## src/rtl/uLBC_pkg.sv

```systemverilog
// Shared constants, FSM state type and inverse nibble-position table
// for the uLBC-128s permutation engines.
package uLBC_pkg;

  localparam int STATE_W = 128;
  localparam int NIB_N   = 32;

  typedef enum logic [1:0] {
    IDLE = 2'd0,
    RUN  = 2'd1,
    DONE = 2'd2
  } fsm_state_t;

  // INV_POS[j] = source nibble k, so out_nibble[j] = in_nibble[INV_POS[j]]
  localparam int INV_POS [0:NIB_N-1] = '{
    12, 25, 22,  7,  8, 17, 30,  3,
    16, 21,  2, 15, 24, 29,  6, 11,
    28,  1, 10, 19,  0, 13, 18, 23,
    20,  5, 14, 27,  4,  9, 26, 31
  };

endpackage

```

## src/rtl/posperm_inv_iter_if.sv

```systemverilog
// Request/result handshake bundle for the iterative inverse PosPerm engine.
interface posperm_inv_iter_if
  import uLBC_pkg::*;
#(
  parameter int ROUND_W = 6
);
  logic               in_valid;
  logic               in_ready;
  logic [STATE_W-1:0] in_data;
  logic [ROUND_W-1:0] in_rounds;
  logic               out_valid;
  logic               out_ready;
  logic [STATE_W-1:0] out_data;
  logic               abort;
  logic               busy;

  modport master (
    output in_valid, in_data, in_rounds, out_ready, abort,
    input  in_ready, out_valid, out_data, busy
  );

  modport slave (
    input  in_valid, in_data, in_rounds, out_ready, abort,
    output in_ready, out_valid, out_data, busy
  );
endinterface

```

## src/rtl/posperm_inv.sv

```systemverilog
// Purely combinational inverse nibble-position permutation of a 128-bit state.
module posperm_inv
  import uLBC_pkg::*;
(
  input  logic [STATE_W-1:0] in_data,
  output logic [STATE_W-1:0] out_data
);

  for (genvar gi = 0; gi < NIB_N; gi++) begin : g_nib
    assign out_data[4*gi +: 4] = in_data[4*INV_POS[gi] +: 4];
  end

endmodule

```

## src/rtl/posperm_inv_iter.sv

```systemverilog
// Iterative inverse PosPerm: accepts a state and round count, applies the
// inverse map once per clock, then presents the result until consumed.
module posperm_inv_iter
  import uLBC_pkg::*;
#(
  parameter int ROUND_W = 6
) (
  input  logic             clk,
  input  logic             rst_n,
  posperm_inv_iter_if.slave bus
);

  fsm_state_t         state_reg, state_next;
  logic [STATE_W-1:0] data_reg, data_next, data_inv;
  logic [ROUND_W-1:0] cnt_reg, cnt_next;

  posperm_inv u_inv (
    .in_data  (data_reg),
    .out_data (data_inv)
  );

  always_ff @(posedge clk or negedge rst_n) begin
    if (!rst_n) begin
      state_reg <= IDLE;
      data_reg  <= '0;
      cnt_reg   <= '0;
    end else begin
      state_reg <= state_next;
      data_reg  <= data_next;
      cnt_reg   <= cnt_next;
    end
  end

  // abort wins over both handshakes; the data register is left untouched on abort
  always_comb begin
    state_next = state_reg;
    data_next  = data_reg;
    cnt_next   = cnt_reg;
    unique case (state_reg)
      IDLE: begin
        if (!bus.abort && bus.in_valid) begin
          data_next  = bus.in_data;
          cnt_next   = bus.in_rounds;
          state_next = (bus.in_rounds == '0) ? DONE : RUN;
        end
      end
      RUN: begin
        if (bus.abort) begin
          state_next = IDLE;
        end else begin
          data_next = data_inv;
          cnt_next  = cnt_reg - ROUND_W'(1);
          if (cnt_reg == ROUND_W'(1)) begin
            state_next = DONE;
          end
        end
      end
      DONE: begin
        if (bus.abort || bus.out_ready) begin
          state_next = IDLE;
        end
      end
      default: state_next = IDLE;
    endcase
  end

  assign bus.in_ready  = (state_reg == IDLE);
  assign bus.out_valid = (state_reg == DONE);
  assign bus.busy      = (state_reg != IDLE);
  assign bus.out_data  = data_reg;

endmodule

```

## src/flat_wrapper.sv

```systemverilog
// flat-port wrapper written by rule: the top's interface ports become plain ports
module posperm_inv_iter_flat import uLBC_pkg::*;
#(
  parameter int ROUND_W = 6
)
  (clk, rst_n, bus_in_valid, bus_in_data, bus_in_rounds, bus_out_ready, bus_abort, bus_in_ready, bus_out_valid, bus_out_data, bus_busy);
  posperm_inv_iter_if #(.ROUND_W(ROUND_W)) bus_i ();
  input  logic clk;
  input  logic rst_n;
  input wire logic [$bits(bus_i.in_valid)-1:0] bus_in_valid;
  input wire logic [$bits(bus_i.in_data)-1:0] bus_in_data;
  input wire logic [$bits(bus_i.in_rounds)-1:0] bus_in_rounds;
  input wire logic [$bits(bus_i.out_ready)-1:0] bus_out_ready;
  input wire logic [$bits(bus_i.abort)-1:0] bus_abort;
  output wire logic [$bits(bus_i.in_ready)-1:0] bus_in_ready;
  output wire logic [$bits(bus_i.out_valid)-1:0] bus_out_valid;
  output wire logic [$bits(bus_i.out_data)-1:0] bus_out_data;
  output wire logic [$bits(bus_i.busy)-1:0] bus_busy;
  assign bus_i.in_valid = bus_in_valid;
  assign bus_i.in_data = bus_in_data;
  assign bus_i.in_rounds = bus_in_rounds;
  assign bus_i.out_ready = bus_out_ready;
  assign bus_i.abort = bus_abort;
  assign bus_in_ready = bus_i.in_ready;
  assign bus_out_valid = bus_i.out_valid;
  assign bus_out_data = bus_i.out_data;
  assign bus_busy = bus_i.busy;
  posperm_inv_iter #(.ROUND_W(ROUND_W)) u_core (.clk(clk), .rst_n(rst_n), .bus(bus_i));
endmodule
```

## config.mk

```make
export PLATFORM = ihp-sg13g2
export DESIGN_NAME = posperm_inv_iter_flat
export DESIGN_NICKNAME = d
export VERILOG_FILES = /design/src/rtl/uLBC_pkg.sv /design/src/rtl/posperm_inv_iter_if.sv /design/src/rtl/posperm_inv.sv /design/src/rtl/posperm_inv_iter.sv /design/src/flat_wrapper.sv
export SDC_FILE = /design/constraint.sdc
export NUM_CORES = 1
export LEC_CHECK = 0
export CAP_MARGIN = 20
export CORE_AREA = 18 18 172 175
export CTS_CLUSTER_DIAMETER = 200
export DETAILED_ROUTE_END_ITERATION = 10
export DIE_AREA = 0 0 190 193
export DONT_BUFFER_PORTS = 1
export PLACE_DENSITY = 0.78
export REMOVE_ABC_BUFFERS = 1
export SLEW_MARGIN = 10
export SYNTH_ARGS = -nofsm -noshare
export SYNTH_HDL_FRONTEND = slang
export SYNTH_HIERARCHICAL = 1
export SYNTH_SLANG_ARGS = --single-unit
```

## constraint.sdc

```tcl
create_clock -name clk -period 1.8 [get_ports clk]
set_input_delay 0.18 -clock clk [delete_from_list [all_inputs] [get_ports clk]]
set_output_delay 0.18 -clock clk [all_outputs]
set_load 0.005 [all_outputs]
```

## ihp-sg13g2_excerpts/config.mk

```make
# From ihp-sg13g2/config.mk (excerpt)
# A value set with ?= is a default, which the design's own settings replace.
export DONT_USE_CELLS += \
sg13g2_lgcp_1 \
sg13g2_sighold \
sg13g2_slgcp_1 \
sg13g2_dfrbp_2
export IO_PLACER_V ?= Metal2
export IO_PLACER_H ?= Metal3
export CORE_MARGIN ?= 17.5
export PLACE_DENSITY ?= 0.65
export MIN_ROUTING_LAYER    ?= Metal2
export MAX_ROUTING_LAYER    ?= Metal5
```

## ihp-sg13g2_excerpts/tech.lef

```lef
# From ihp-sg13g2/lef/sg13g2_tech.lef (excerpt)
LAYER Metal1
  TYPE ROUTING ;
  DIRECTION HORIZONTAL ;
  PITCH 0.42 ;
  WIDTH 0.16 ;
END Metal1
LAYER Metal2
  TYPE ROUTING ;
  DIRECTION VERTICAL ;
  PITCH 0.48 ;
  WIDTH 0.20 ;
END Metal2
LAYER Metal3
  TYPE ROUTING ;
  DIRECTION HORIZONTAL ;
  PITCH 0.42 ;
  WIDTH 0.20 ;
END Metal3
LAYER Metal4
  TYPE ROUTING ;
  DIRECTION VERTICAL ;
  PITCH 0.48 ;
  WIDTH 0.20 ;
END Metal4
LAYER Metal5
  TYPE ROUTING ;
  DIRECTION HORIZONTAL ;
  PITCH 0.42 ;
  WIDTH 0.20 ;
END Metal5
# From ihp-sg13g2/lef/sg13g2_stdcell.lef (excerpt)
SITE CoreSite
  CLASS CORE ;
  SIZE 0.48 BY 3.78 ;
END CoreSite
```

## ihp-sg13g2_excerpts/setRC.tcl

```tcl
# From ihp-sg13g2/setRC.tcl (excerpt)
# Resistance in kohm and capacitance in pF, per um of wire. Final timing uses extracted values instead.
set_layer_rc -layer Metal2 -resistance 2.53519E-03 -capacitance 1.69121E-04
set_layer_rc -layer Metal3 -resistance 1.54329E-03 -capacitance 1.82832E-04
set_layer_rc -layer Metal4 -resistance 6.31424E-04 -capacitance 1.66454E-04
set_layer_rc -layer Metal5 -resistance 6.84051E-04 -capacitance 8.57431E-05
set_wire_rc -signal -resistance 2.07259E-03 -capacitance 1.73072E-04
set_wire_rc -clock -resistance 2.48603E-03 -capacitance 1.44812E-04
```

## ihp-sg13g2_excerpts/cells.lib

```liberty
/* An excerpt, not the whole library; the values are those that the flow read. Cells: for some kinds
   of gate, the type with the most instances after synthesis of run 1. Some cells of the worst setup
   path after synthesis of run 1 are included. Some of that path's arcs have their delay table, with
   only the index points near the path's slews and loads. Of an arc's conditions, only those that
   set its delay on the path are kept. The other tables are samples, cut to their first index
   points. Other cells, attributes and tables are omitted. */
/* ihp-sg13g2/lib/sg13g2_stdcell_typ_1p20V_25C.lib */
library (sg13g2_stdcell_typ_1p20V_25C) {
  delay_model : table_lookup;
  capacitive_load_unit (1,pf);
  leakage_power_unit : "1pW";
  time_unit : "1ns";
  voltage_unit : "1V";
  input_threshold_pct_fall : 50;
  input_threshold_pct_rise : 50;
  nom_temperature : 25;
  nom_voltage : 1.2;
  output_threshold_pct_fall : 50;
  output_threshold_pct_rise : 50;
  slew_lower_threshold_pct_fall : 20;
  slew_lower_threshold_pct_rise : 20;
  slew_upper_threshold_pct_fall : 80;
  slew_upper_threshold_pct_rise : 80;
  operating_conditions (sg13g2_stdcell_typ_1p20V_25C) {
    process : 1;
    temperature : 25;
    voltage : 1.2;
  }
  lu_table_template (TIMING_DELAY_7x7ds1) {
    variable_1 : input_net_transition;
    variable_2 : total_output_net_capacitance;
  }
  power_lut_template (passive_POWER_7x1ds1) {
    variable_1 : input_transition_time;
  }
  cell (sg13g2_buf_1) {
    area : 7.2576;
    cell_leakage_power : 110.317;
    pin (X) {
      direction : "output";
      function : "A";
      max_capacitance : 0.3;
    }
    pin (A) {
      direction : "input";
      capacitance : 0.00226339;
      rise_capacitance : 0.00229273;
      fall_capacitance : 0.00223405;
    }
  }
  cell (sg13g2_buf_16) {
    area : 45.36;
    pin (X) {
      direction : "output";
      function : "A";
      max_capacitance : 4.8;
      timing () {
        related_pin : "A";
        timing_sense : positive_unate;
        timing_type : combinational;
        cell_rise (TIMING_DELAY_7x7ds1) {
          index_1 ("0.0186, 0.0966");
          index_2 ("0.001, 0.3744");
          values ( \
            "0.0559696, 0.129942", \
            "0.09361, 0.168776" \
          );
        }
      }
    }
    pin (A) {
      direction : "input";
      capacitance : 0.0170499;
      rise_capacitance : 0.0173358;
      fall_capacitance : 0.016764;
    }
  }
  cell (sg13g2_buf_8) {
    area : 23.5872;
    pin (X) {
      direction : "output";
      function : "A";
      max_capacitance : 2.4;
      timing () {
        related_pin : "A";
        timing_sense : positive_unate;
        timing_type : combinational;
        cell_rise (TIMING_DELAY_7x7ds1) {
          index_1 ("0.0186, 0.0966");
          index_2 ("0.001, 0.1872");
          values ( \
            "0.0558704, 0.128711", \
            "0.0936785, 0.167695" \
          );
        }
      }
    }
    pin (A) {
      direction : "input";
      capacitance : 0.00856578;
      rise_capacitance : 0.00870885;
      fall_capacitance : 0.00842272;
    }
  }
  cell (sg13g2_dfrbpq_1) {
    area : 48.9888;
    cell_leakage_power : 510.516;
    pin (Q) {
      direction : "output";
      function : "IQ";
      max_capacitance : 0.3;
      timing () {
        related_pin : "CLK";
        timing_sense : non_unate;
        timing_type : rising_edge;
        cell_rise (TIMING_DELAY_7x7ds1) {
          index_1 ("0.0186, 0.0966");
          index_2 ("0.001, 0.0234");
          values ( \
            "0.156312, 0.221556", \
            "0.193883, 0.259702" \
          );
        }
      }
    }
    pin (CLK) {
      direction : "input";
      capacitance : 0.00276968;
      rise_capacitance : 0.00296935;
      fall_capacitance : 0.00253673;
      internal_power () {
        rise_power (passive_POWER_7x1ds1) {
          index_1 ("0.0186, 0.0966, 0.174");
          values ( \
            "0.0110468, 0.0106605, 0.0106869" \
          );
        }
      }
    }
    pin (D) {
      direction : "input";
      capacitance : 0.00141962;
      rise_capacitance : 0.00140953;
      fall_capacitance : 0.00142972;
    }
    pin (RESET_B) {
      direction : "input";
      capacitance : 0.00508666;
      rise_capacitance : 0.00509659;
      fall_capacitance : 0.00507838;
    }
    ff (IQ,IQN) {
      clear : "RESET_B'";
      clocked_on : "CLK";
      next_state : "D";
    }
  }
  cell (sg13g2_mux2_1) {
    area : 18.144;
    cell_leakage_power : 246.339;
    pin (X) {
      direction : "output";
      function : "(!S*A0)+(S*A1)";
      max_capacitance : 0.3;
      timing () {
        related_pin : "A1";
        timing_sense : positive_unate;
        timing_type : combinational;
        cell_fall (TIMING_DELAY_7x7ds1) {
          index_1 ("0.0186, 0.0966");
          index_2 ("0.001, 0.0234");
          values ( \
            "0.0969935, 0.171768", \
            "0.128675, 0.204437" \
          );
        }
      }
      timing () {
        related_pin : "S";
        timing_sense : negative_unate;
        timing_type : combinational;
        when : "(A0 * !A1)";
        cell_fall (TIMING_DELAY_7x7ds1) {
          index_1 ("0.0186, 0.0966");
          index_2 ("0.001, 0.0234, 0.039");
          values ( \
            "0.138607, 0.204684, 0.240811", \
            "0.171992, 0.237997, 0.274246" \
          );
        }
      }
    }
    pin (A0) {
      direction : "input";
      capacitance : 0.00278055;
      rise_capacitance : 0.00282301;
      fall_capacitance : 0.00273808;
    }
    pin (A1) {
      direction : "input";
      capacitance : 0.00288461;
      rise_capacitance : 0.0029269;
      fall_capacitance : 0.00284232;
    }
    pin (S) {
      direction : "input";
      capacitance : 0.00505031;
      rise_capacitance : 0.00509659;
      fall_capacitance : 0.00500403;
    }
  }
  cell (sg13g2_nand2b_2) {
    area : 14.5152;
    pin (Y) {
      direction : "output";
      function : "!(!A_N*B)";
      max_capacitance : 0.6;
      timing () {
        related_pin : "A_N";
        timing_sense : positive_unate;
        timing_type : combinational;
        cell_rise (TIMING_DELAY_7x7ds1) {
          index_1 ("0.0186, 0.0966");
          index_2 ("0.001, 0.0468");
          values ( \
            "0.0679004, 0.13623", \
            "0.107314, 0.176272" \
          );
        }
      }
    }
    pin (A_N) {
      direction : "input";
      capacitance : 0.00219968;
      rise_capacitance : 0.00223209;
      fall_capacitance : 0.00216728;
    }
    pin (B) {
      direction : "input";
      capacitance : 0.00561566;
      rise_capacitance : 0.00570838;
      fall_capacitance : 0.00552294;
    }
  }
}
```

# Cells and area after synthesis of run 1, for the excerpt's cell types
[synth_cell_usage]
columns = ["cell_type", "count", "total_area_um2"]
rows = [
  ["mux2_1", 256, 4644.9],
  ["dfrbpq_1", 136, 6662.5],
  ["buf_1", 129, 936.2],
  ["buf_16", 23, 1043.3],
  ["buf_8", 4, 94.3],
  ["nand2b_2", 1, 14.5],
  ["other types (20)", 59, 595.0],
  ["all cells", 608, 13990.7],
]

# Worst setup path after synthesis of run 1, arc by arc
# OpenSTA, ideal clock, no wires.
[synth_launch]
path_kind = "reg2reg"
launch_clock_arrival_ns = 0.0000
[synth_arcs]
columns = ["cell_type", "pins", "edge_in_out", "input_transition_ns", "fanout", "output_load_pF", "arc_delay_ns", "t_out_ns"]
rows = [
  ["dfrbpq_1", "CLK to Q", "rise to rise", 0.0000, 5, 0.0186, 0.1984, 0.1984],
  ["nand2b_2", "A_N to Y", "rise to rise", 0.0846, 1, 0.0087, 0.1128, 0.3113],
  ["buf_8", "A to X", "rise to rise", 0.0376, 3, 0.0385, 0.0798, 0.3911],
  ["buf_16", "A to X", "rise to rise", 0.0333, 10, 0.1734, 0.0973, 0.4884],
  ["buf_16", "A to X", "rise to rise", 0.0569, 10, 0.0510, 0.0844, 0.5728],
  ["mux2_1", "S to X", "rise to fall", 0.0282, 1, 0.0028, 0.1482, 0.7210],
  ["mux2_1", "A1 to X", "fall to fall", 0.0346, 1, 0.0014, 0.1049, 0.8260],
]
[synth_capture]
t_arrival_ns = 0.8260
required_time_ns = 1.6782
setup_slack_ns = 0.8523

==> impl_metrics.yaml, run 1 <==
clocking:
  cts-resized-gates: 0
  cts_sinks: 136
  cts_buffers: 49
  cts_tree: "built"
  post-cts-setup-buffer-count: 0
  cts_root_buf: "buf_8"
  path_clk_slew_ps: 20
  h-tree-depth: 5
  cts_buffer_depth: 3
  insertion_delay_ps: 360
worst_setup_path:
  critPathSlowestCell: "dlygate4sd3_1"
  worstPathArrival_ps: 1600
  max_stage_delay_ps: 370
  crit_path_end_kind: "flop"
  crit_fanout: 7
  critPathKind: "flop to flop"
  worstPathRequired_ps: 2040
  cp.buffers_inverters: 2
  cp_top_family: "buffers and inverters"
  path_cells: "nand2b_2, buf_1, nor4_2, a221oi_1, a21oi_2, dlygate4sd3_1"
  critPathLaunchType: "flop"
synthesis:
  post_synth.cell_area_avg_sq_um: 23.01
  yosysUniqueCellTypes: 26
  syn_area_sq_um: 13990
  yosysSeqAreaShare_pct: 47.62
  synth_top_area_cell: "dfrbpq_1"
  ys_top_cells_by_area: "dfrbpq_1, mux2_1, buf_16, buf_1, o21ai_1"
  yosysMostFrequentCell: "mux2_1"
  muxShareOfSynthArea_pct: 33.20
  synth_top_area_share_pct: 47.62
  synth_simple_gate_area_share_pct: 1.958
  syn_inst: 608
  ys_ff_latch: 136
  synthFlopType: "dfrbpq_1"
  synth_comb_area_leader: "multiplexers"
  ys_warn_count: 5
  synth_compound_area_share_pct: 1.763
  netlist_top_cells_count: "mux2_1, dfrbpq_1, buf_1"
  synth-xor-area-share_pct: 0
floorplanning:
  fp.dieArea_sq_um: 36670
  start_util_pct: 58.77
  die-height_um: 193
  rows: 41
  pin_count: 270
  core_area_sq_um: 23800
  die_width_um: 190
  well_tap_count: 0
flow_run:
  max_cap_violations: 0
sta:
  min_period_ps: 1359
  hold_viol_final: 96
  maxSlewViolCount: 0
  fin_crit_sh_pct: 75.48
  max_freq_mhz: 736.1
  skew_ps: 5.808
  drv_fanout: 1
  finalSetupViolCount: 0
  worst_pin_slew_ps: 287.9
  holdWs_ps: -60.79
  rsz0062_at_grt: "false"
  slew_headroom_pct: 88.52
  fin_ws_ps: 441.4
status:
  status: "complete, but fails checks"
  violations: "hold timing, fanout limit"
layout:
  area_growth_pct: 0.6223
  nets: 703
  utilization_pct: 59.14
  largest_register_ffs: 128
  layout-drive-gt1-share_pct: 12.28
  fillers: 1058
  layoutNonFillerInstCount: 570
  diodes: 0
power:
  p_sw_share_pct: 19.10
  ir_drop_mv: 6.978
  p_sw_w: 0.002008
  intPower_w: 0.008501
  p_leak_nw: 748.4
  seqPwrFrac_pct: 53.9
  clkPwrFrac_pct: 35.4
  pwr-share-comb_pct: 10.7
  power_density_nw_per_um2: 746.5
global_route:
  grtUsageTotal_pct: 9.032
  first_global_vias: 4453
  grt_start_max_net_pins: 103
  grt_pass1_wl_mm: 36.87
  antenna_found_initial: 0
  overflow: 0
drt:
  wl_metal3_mm: 11.84
  drtIter0Drc: 167
  postRouteWirelength_mm: 25.14
  wl_per_cell_um: 44.11
  drc_errors: 0
  dr.pass1.iters: 4
  wl_metal2_mm: 13.05
  antenna_left: 0
  route.metal4.wl_um: 254
  via_per_inst: 7.160
  vias: 4081
place:
  io_buffers: 0
  place_ws_ps: 467.9
  dp.cells: 495
  gp_congestion: 0.5823
  hpwl_mm: 18.91
hold_path:
  hold_path.class: "input pin to asynchronous set/reset pin"
worst register-to-register path, delay by kind of cell, from the launching register on:
| kind | cells | stage delay [ps] |
|---|---|---|
| flops | 1 | 210 |
| buf+inv | 2 | 540 |
| simple gates | 2 | 350 |
| compound gates | 2 | 150 |
what timing repair did:
item | in CTS | in global routing
hold buffers | 11 | 2
setup endpoints to repair | 0 | 0
hold endpoints to repair | 39 | 4
layout by cell type (no fill, tap or decap):
master	count
a21o_1	1
a21oi_1	6
a21oi_2	1
a221oi_1	1
a22oi_1	3
and2_1	4
buf_1	39
buf_16	16
buf_2	9
buf_4	1
buf_8	37
dfrbpq_1	136
dlygate4sd3_1	13
inv_1	11
mux2_1	256
nand2b_1	4
nand2b_2	1
nand4_1	1
nor2_1	5
nor2_2	2
nor2b_1	3
nor2b_2	2
nor3_1	1
nor4_1	1
nor4_2	1
o21ai_1	13
or2_1	1
or4_1	1
layout make-up:
| cell class | instances | area [sq um] | share of cell area, % |
|---|---|---|---|
| clock buffers | 49 | 1504 | 10.68 |
| clock inverters | 8 | 43.55 | 0.3093 |
| inverters | 3 | 16.33 | 0.1160 |
| multi-input cells | 308 | 5166 | 36.69 |
| flip-flops and latches | 136 | 6662 | 47.33 |
| repair buffers | 66 | 685.8 | 4.872 |
path summary, 6_finish.rpt:
path,from,to,slack (ps),depth (start not counted)
setup / recovery,u_core/state_reg[1],u_core/state_reg[1],440,6
hold / removal,rst_n,u_core/bus.out_data[61],-60,0
setup reg to reg,u_core/state_reg[1],u_core/state_reg[1],440,6
hold reg to reg,u_core/cnt_reg[1],u_core/cnt_reg[1],310,2
max in group asynchronous,rst_n,u_core/bus.out_data[73],900,3
min in group clk,bus_in_valid,u_core/state_reg[0],30,4
metrics by stage:
stage                     TNS (ps)  power [W]  cell area [sq um]
after CTS                        0    0.01057              14010
after floorplan            -136960   0.006538              11840
after global placement           0   0.006737              12280
after detailed placement         0   0.006799              12280
final                            0    0.01051              14080
after global routing             0    0.01090              14080
cell families after synthesis:
logic type / after synthesis
muxes: 256
AOI/OAI and AO/OA: 25
buffers and inverters: 164
and+or+nand+nor: 27
DFF: 136
power by group through the flow:
| stage | Clock [W] | Sequential [W] | Combinational, W |
|---|---|---|---|
| 2_1_floorplan | 0 | 0.00543 | 0.00111 |
| 3_3_place_gp | 0 | 0.00569 | 0.00104 |
| 3_5_place_dp | 0 | 0.00570 | 0.00110 |
| 4_1_cts | 0.00375 | 0.00569 | 0.00112 |
| 5_1_grt | 0.00392 | 0.00576 | 0.00122 |
| 6_report | 0.00372 | 0.00566 | 0.00113 |
routing by layer:
layer / track usage (%) / vias to the layer above / share of wire, %
Metal2: 21.96 / 1988 / 52
Metal1: - / 2031 / -
Metal4: 0 / 0 / 1.0
Metal5: 0 / - / 0
Metal3: 15.00 / 62 / 47
(Power assumes the default switching activity.)
==> run 2: changes to the inputs <==
- clock period: 1.8 -> 1.32 ns (I/O delays scaled with it)
==> impl_metrics.yaml, run 2 (same netlist as run 1, synthesis figures left out) <==
clocking:
  path_clk_slew_ps: 30
  cts_sinks: 136
  insertion_delay_ps: 380
  cts_buffer_depth: 3
  cts_tree: "built"
  cts_buffers: 49
  cts-resized-gates: 0
  h-tree-depth: 5
  cts_root_buf: "buf_8"
place:
  hpwl_mm: 18.88
  gp_congestion: 0.5961
  place_ws_ps: 137.6
  io_buffers: 0
  dpl-instance-area_sq_um: 12430
power:
  p_sw_share_pct: 19.75
  intPower_w: 0.01182
  pwr-share-comb_pct: 12.4
  p_leak_nw: 667.0
  p_sw_w: 0.002909
  clkPwrFrac_pct: 34.9
  power_density_nw_per_um2: 914.7
  ir_drop_mv: 8.001
  seqPwrFrac_pct: 52.7
worst_setup_path:
  crit_fanout: 8
  critPathKind: "flop to flop"
  worst-r2r-cell-count: 6
  worstPathRequired_ps: 1580
  worstPathArrival_ps: 1440
  critPathLaunchType: "flop"
  r2r_start: "u_core/state_reg[1]"
  r2r_end: "u_core/bus.out_data[57]"
  crit_path_end_kind: "flop"
  ff2ff_setup_slack_ps: 140
layout:
  multi_input_area_sq_um: 5166
  mostFrequentLayoutCell: "mux2_1"
  area_growth_pct: 15.10
  nets: 819
  utilization_pct: 67.64
  diodes: 0
  largest_register_ffs: 128
  regArea_sq_um: 6662
  layout-drive-gt1-share_pct: 12.83
  fin_area_sq_um: 16100
  layout_common_cells: "mux2_1, dfrbpq_1, dlygate4sd3_1"
  fillers: 919
floorplanning:
  die_width_um: 190
  well_tap_count: 0
  pin_count: 270
  die-height_um: 193
  start_util_pct: 58.77
  rows: 41
  core_area_sq_um: 23800
  fp.dieArea_sq_um: 36670
sta:
  min_period_ps: 1185
  setup-tns-final_ps: 0
  slew_headroom_pct: 90.35
  drv_fanout: 1
  holdWs_ps: -124.6
  fin_ws_ps: 135.4
  hold_viol_final: 95
  max_freq_mhz: 844.2
  worst_pin_slew_ps: 242.0
  finalSetupViolCount: 0
  skew_ps: 20.69
  rsz0062_at_grt: "false"
  maxSlewViolCount: 0
  fin_crit_sh_pct: 89.74
drt:
  wl_per_cell_um: 41.27
  drtIter0Drc: 326
  via_per_inst: 6.810
  postRouteWirelength_mm: 28.31
  vias: 4672
  drc_errors: 0
  antenna_left: 0
  dr.pass1.iters: 4
global_route:
  gr-usage-metal3_pct: 15.31
  antenna_found_initial: 0
  grt_pass1_wl_mm: 41.02
  grt_start_max_net_pins: 137
  first_global_vias: 4964
  gr-usage-metal2_pct: 26.28
  overflow: 0
  grtUsagemetal4_pct: 0
  grtUsageTotal_pct: 10.06
  grt-busiest-layer: "Metal2"
hold_path:
  hold_path.class: "input pin to asynchronous set/reset pin"
status:
  status: "complete, but fails checks"
  violations: "hold timing, fanout limit"
flow_run:
  max_cap_violations: 0
## run 2: critical path, stage by stage (launching register included)
cell and delay [ps]:
dfrbpq_1 230, nand2b_2 140, buf_8 90, buf_4 120, buf_2 160, mux2_1 200
mux2_1 140
## run 2: how the worst max path moves through the flow
stage,endpoint,cells after the start,slack (ps),from
floorplan,u_core/cnt_reg[5],4,-1510,u_core/state_reg[1]
global placement,u_core/bus.out_data[104],5,180,u_core/state_reg[1]
detailed placement,u_core/bus.out_data[35],5,140,u_core/state_reg[1]
CTS,u_core/bus.out_data[35],5,110,u_core/state_reg[1]
global route,u_core/bus.out_data[35],5,30,u_core/state_reg[1]
finish,u_core/bus.out_data[57],6,140,u_core/state_reg[1]
## run 2: power groups by stage
stage | Clock (W) | Combinational (W) | Sequential [W]
floorplan | 0 | 0.00152 | 0.00740
global placement | 0 | 0.00146 | 0.00776
detailed placement | 0 | 0.00154 | 0.00778
CTS | 0.00515 | 0.00175 | 0.00776
global route | 0.00540 | 0.00194 | 0.00788
finish | 0.00515 | 0.00182 | 0.00776
## run 2: area by class of cell
cell class              instances  area share, %
flip-flops and latches        136          41.37
clock inverters                 8         0.2704
multi-input cells             308          32.08
clock buffers                  49          9.341
repair buffers                182          16.83
inverters                       3         0.1014
## run 2: per-layer routing
metal	vias to the layer above	part of all wire, %	wire (um)
Metal1	2266	-	-
Metal2	2302	55	15430
Metal3	99	44	12380
Metal4	5	1.7	478
Metal5	-	0.067	19
## run 2: metrics by stage
stage,power [W],cells
floorplan,0.008916,447
global placement,0.009225,499
detailed placement,0.009319,499
CTS,0.01466,668
global route,0.01522,686
finish,0.01473,686
## run 2: what timing repair did
action                                  CTS  global route
endpoints found under the setup margin    0             0
setup buffers                             0             0
hold buffers                            112            18
hold endpoints to repair                185           100
==> run 3: changes to the inputs <==
- CORE_AREA: 18 18 172 175 -> 18 18 187 190
- DIE_AREA: 0 0 190 193 -> 0 0 205 208
- PLACE_DENSITY: 0.78 -> 0.66
==> impl_metrics.yaml, run 3 (same netlist as run 1, synthesis figures left out) <==
place:
  place_ws_ps: -68.43
  gp_congestion: 0.6008
  hpwl_mm: 19.46
  io_buffers: 0
clocking:
  cts_root_buf: "buf_8"
  cts_buffer_depth: 3
  h-tree-depth: 5
  cts_tree: "built"
  cts_buffers: 49
  insertion_delay_ps: 370
  cts_sinks: 136
  path_clk_slew_ps: 30
hold_path:
  hold_path.class: "input pin to asynchronous set/reset pin"
global_route:
  grt_start_max_net_pins: 98
  overflow: 0
  first_global_vias: 4972
  grt_pass1_wl_mm: 40.44
  antenna_found_initial: 0
  grtUsageTotal_pct: 8.527
sta:
  fin_ws_ps: 79.86
  worst_pin_slew_ps: 550.3
  rsz0062_at_grt: "false"
  finalSetupViolCount: 0
  maxSlewViolCount: 0
  fin_crit_sh_pct: 93.95
  max_freq_mhz: 806.4
  skew_ps: 6.765
  min_period_ps: 1240
  drv_fanout: 2
  hold_viol_final: 74
  holdWs_ps: -99.90
  slew_headroom_pct: 78.05
drt:
  drc_errors: 0
  antenna_left: 0
  dr.pass1.iters: 4
  postRouteWirelength_mm: 28.41
  via_per_inst: 6.514
  vias: 4625
  wl_per_cell_um: 40.01
  drtIter0Drc: 181
floorplanning:
  die_width_um: 205
  rows: 45
  start_util_pct: 48.82
  fp.dieArea_sq_um: 42640
  core_area_sq_um: 28660
  pin_count: 270
  well_tap_count: 0
  die-height_um: 208
layout:
  layout_common_cells: "mux2_1, dlygate4sd3_1, dfrbpq_1"
  area_growth_pct: 17.00
  mostFrequentLayoutCell: "mux2_1"
  diodes: 0
  largest_register_ffs: 128
  layout-drive-gt1-share_pct: 12.25
  nets: 843
  fillers: 1330
  utilization_pct: 57.12
power:
  p_leak_nw: 948.9
  power_density_nw_per_um2: 898.3
  p_total_w: 0.01471
  ir_drop_mv: 8.055
worst_setup_path:
  critPathLaunchType: "flop"
  ff2ff_setup_slack_ps: 80
  r2r_end: "u_core/bus.out_data[100]"
  worst-r2r-cell-count: 6
  crit_fanout: 8
  r2r_start: "u_core/state_reg[1]"
  crit_path_end_kind: "flop"
  worstPathRequired_ps: 1570
  critPathKind: "flop to flop"
  worstPathArrival_ps: 1490
status:
  violations: "hold timing, fanout limit"
  status: "complete, but fails checks"
flow_run:
  max_cap_violations: 0
-- run 3: layout make-up --
type / count / area, sq um / area share, %
sequential: 136 / 6662 / 40.70
multi-input combinational: 308 / 5166 / 31.56
timing repair buffer: 206 / 2977 / 18.19
clock buffer: 49 / 1504 / 9.189
clock inverter: 8 / 43.55 / 0.2660
inverter: 3 / 16.33 / 0.09976
-- run 3: per-layer routing --
layer / vias to the layer above / routed length [um] / global-route usage, %
Metal1: 2317 / - / -
Metal2: 2252 / 15430 / 21.51
Metal3: 56 / 12680 / 13.51
Metal4: 0 / 303 / 0.06392
Metal5: - / 0 / 0
-- run 3: worst max-delay path: stages (launching register included) --
cell and delay, ps:
dfrbpq_1 230, nand2b_2 140, buf_8 100, buf_2 110, buf_1 200, mux2_1 220
mux2_1 110
-- run 3: worst max-delay path by stage --
stage,cells after the start,start,to
2_1_floorplan,4,u_core/state_reg[1],u_core/cnt_reg[5]
3_3_place_gp,6,u_core/state_reg[1],u_core/bus.out_data[100]
3_5_place_dp,7,u_core/state_reg[1],u_core/bus.out_data[95]
4_1_cts,7,u_core/state_reg[1],u_core/bus.out_data[43]
5_1_grt,6,u_core/state_reg[1],u_core/bus.out_data[100]
6_report,6,u_core/state_reg[1],u_core/bus.out_data[100]
-- run 3: through the flow --
step / TNS, ps / hold slack (ps) / cell area [sq um] / instances
final: 0 / -99.90 / 16370 / 710
after CTS: 0 / -48.27 / 15880 / 676
after global placement: 0 / 257.5 / 12470 / 504
after detailed placement: -502.7 / 260.0 / 12490 / 506
after floorplan: -201760 / 229.0 / 11840 / 447
after global routing: 0 / 2.433 / 16370 / 710
-- run 3: power by group --
group / switching, W / internal [W]
combinational: 0.000574 / 0.00128
clock: 0.00151 / 0.00360
sequential: 0.000789 / 0.00695
total: 0.00287 / 0.0118
-- run 3: repair_timing --
item,4_1_cts,5_1_grt
hold buffers,113,26
endpoints found under the hold margin,159,28
setup endpoints to repair,8,14
gates resized for setup,1,1
setup buffers,0,1
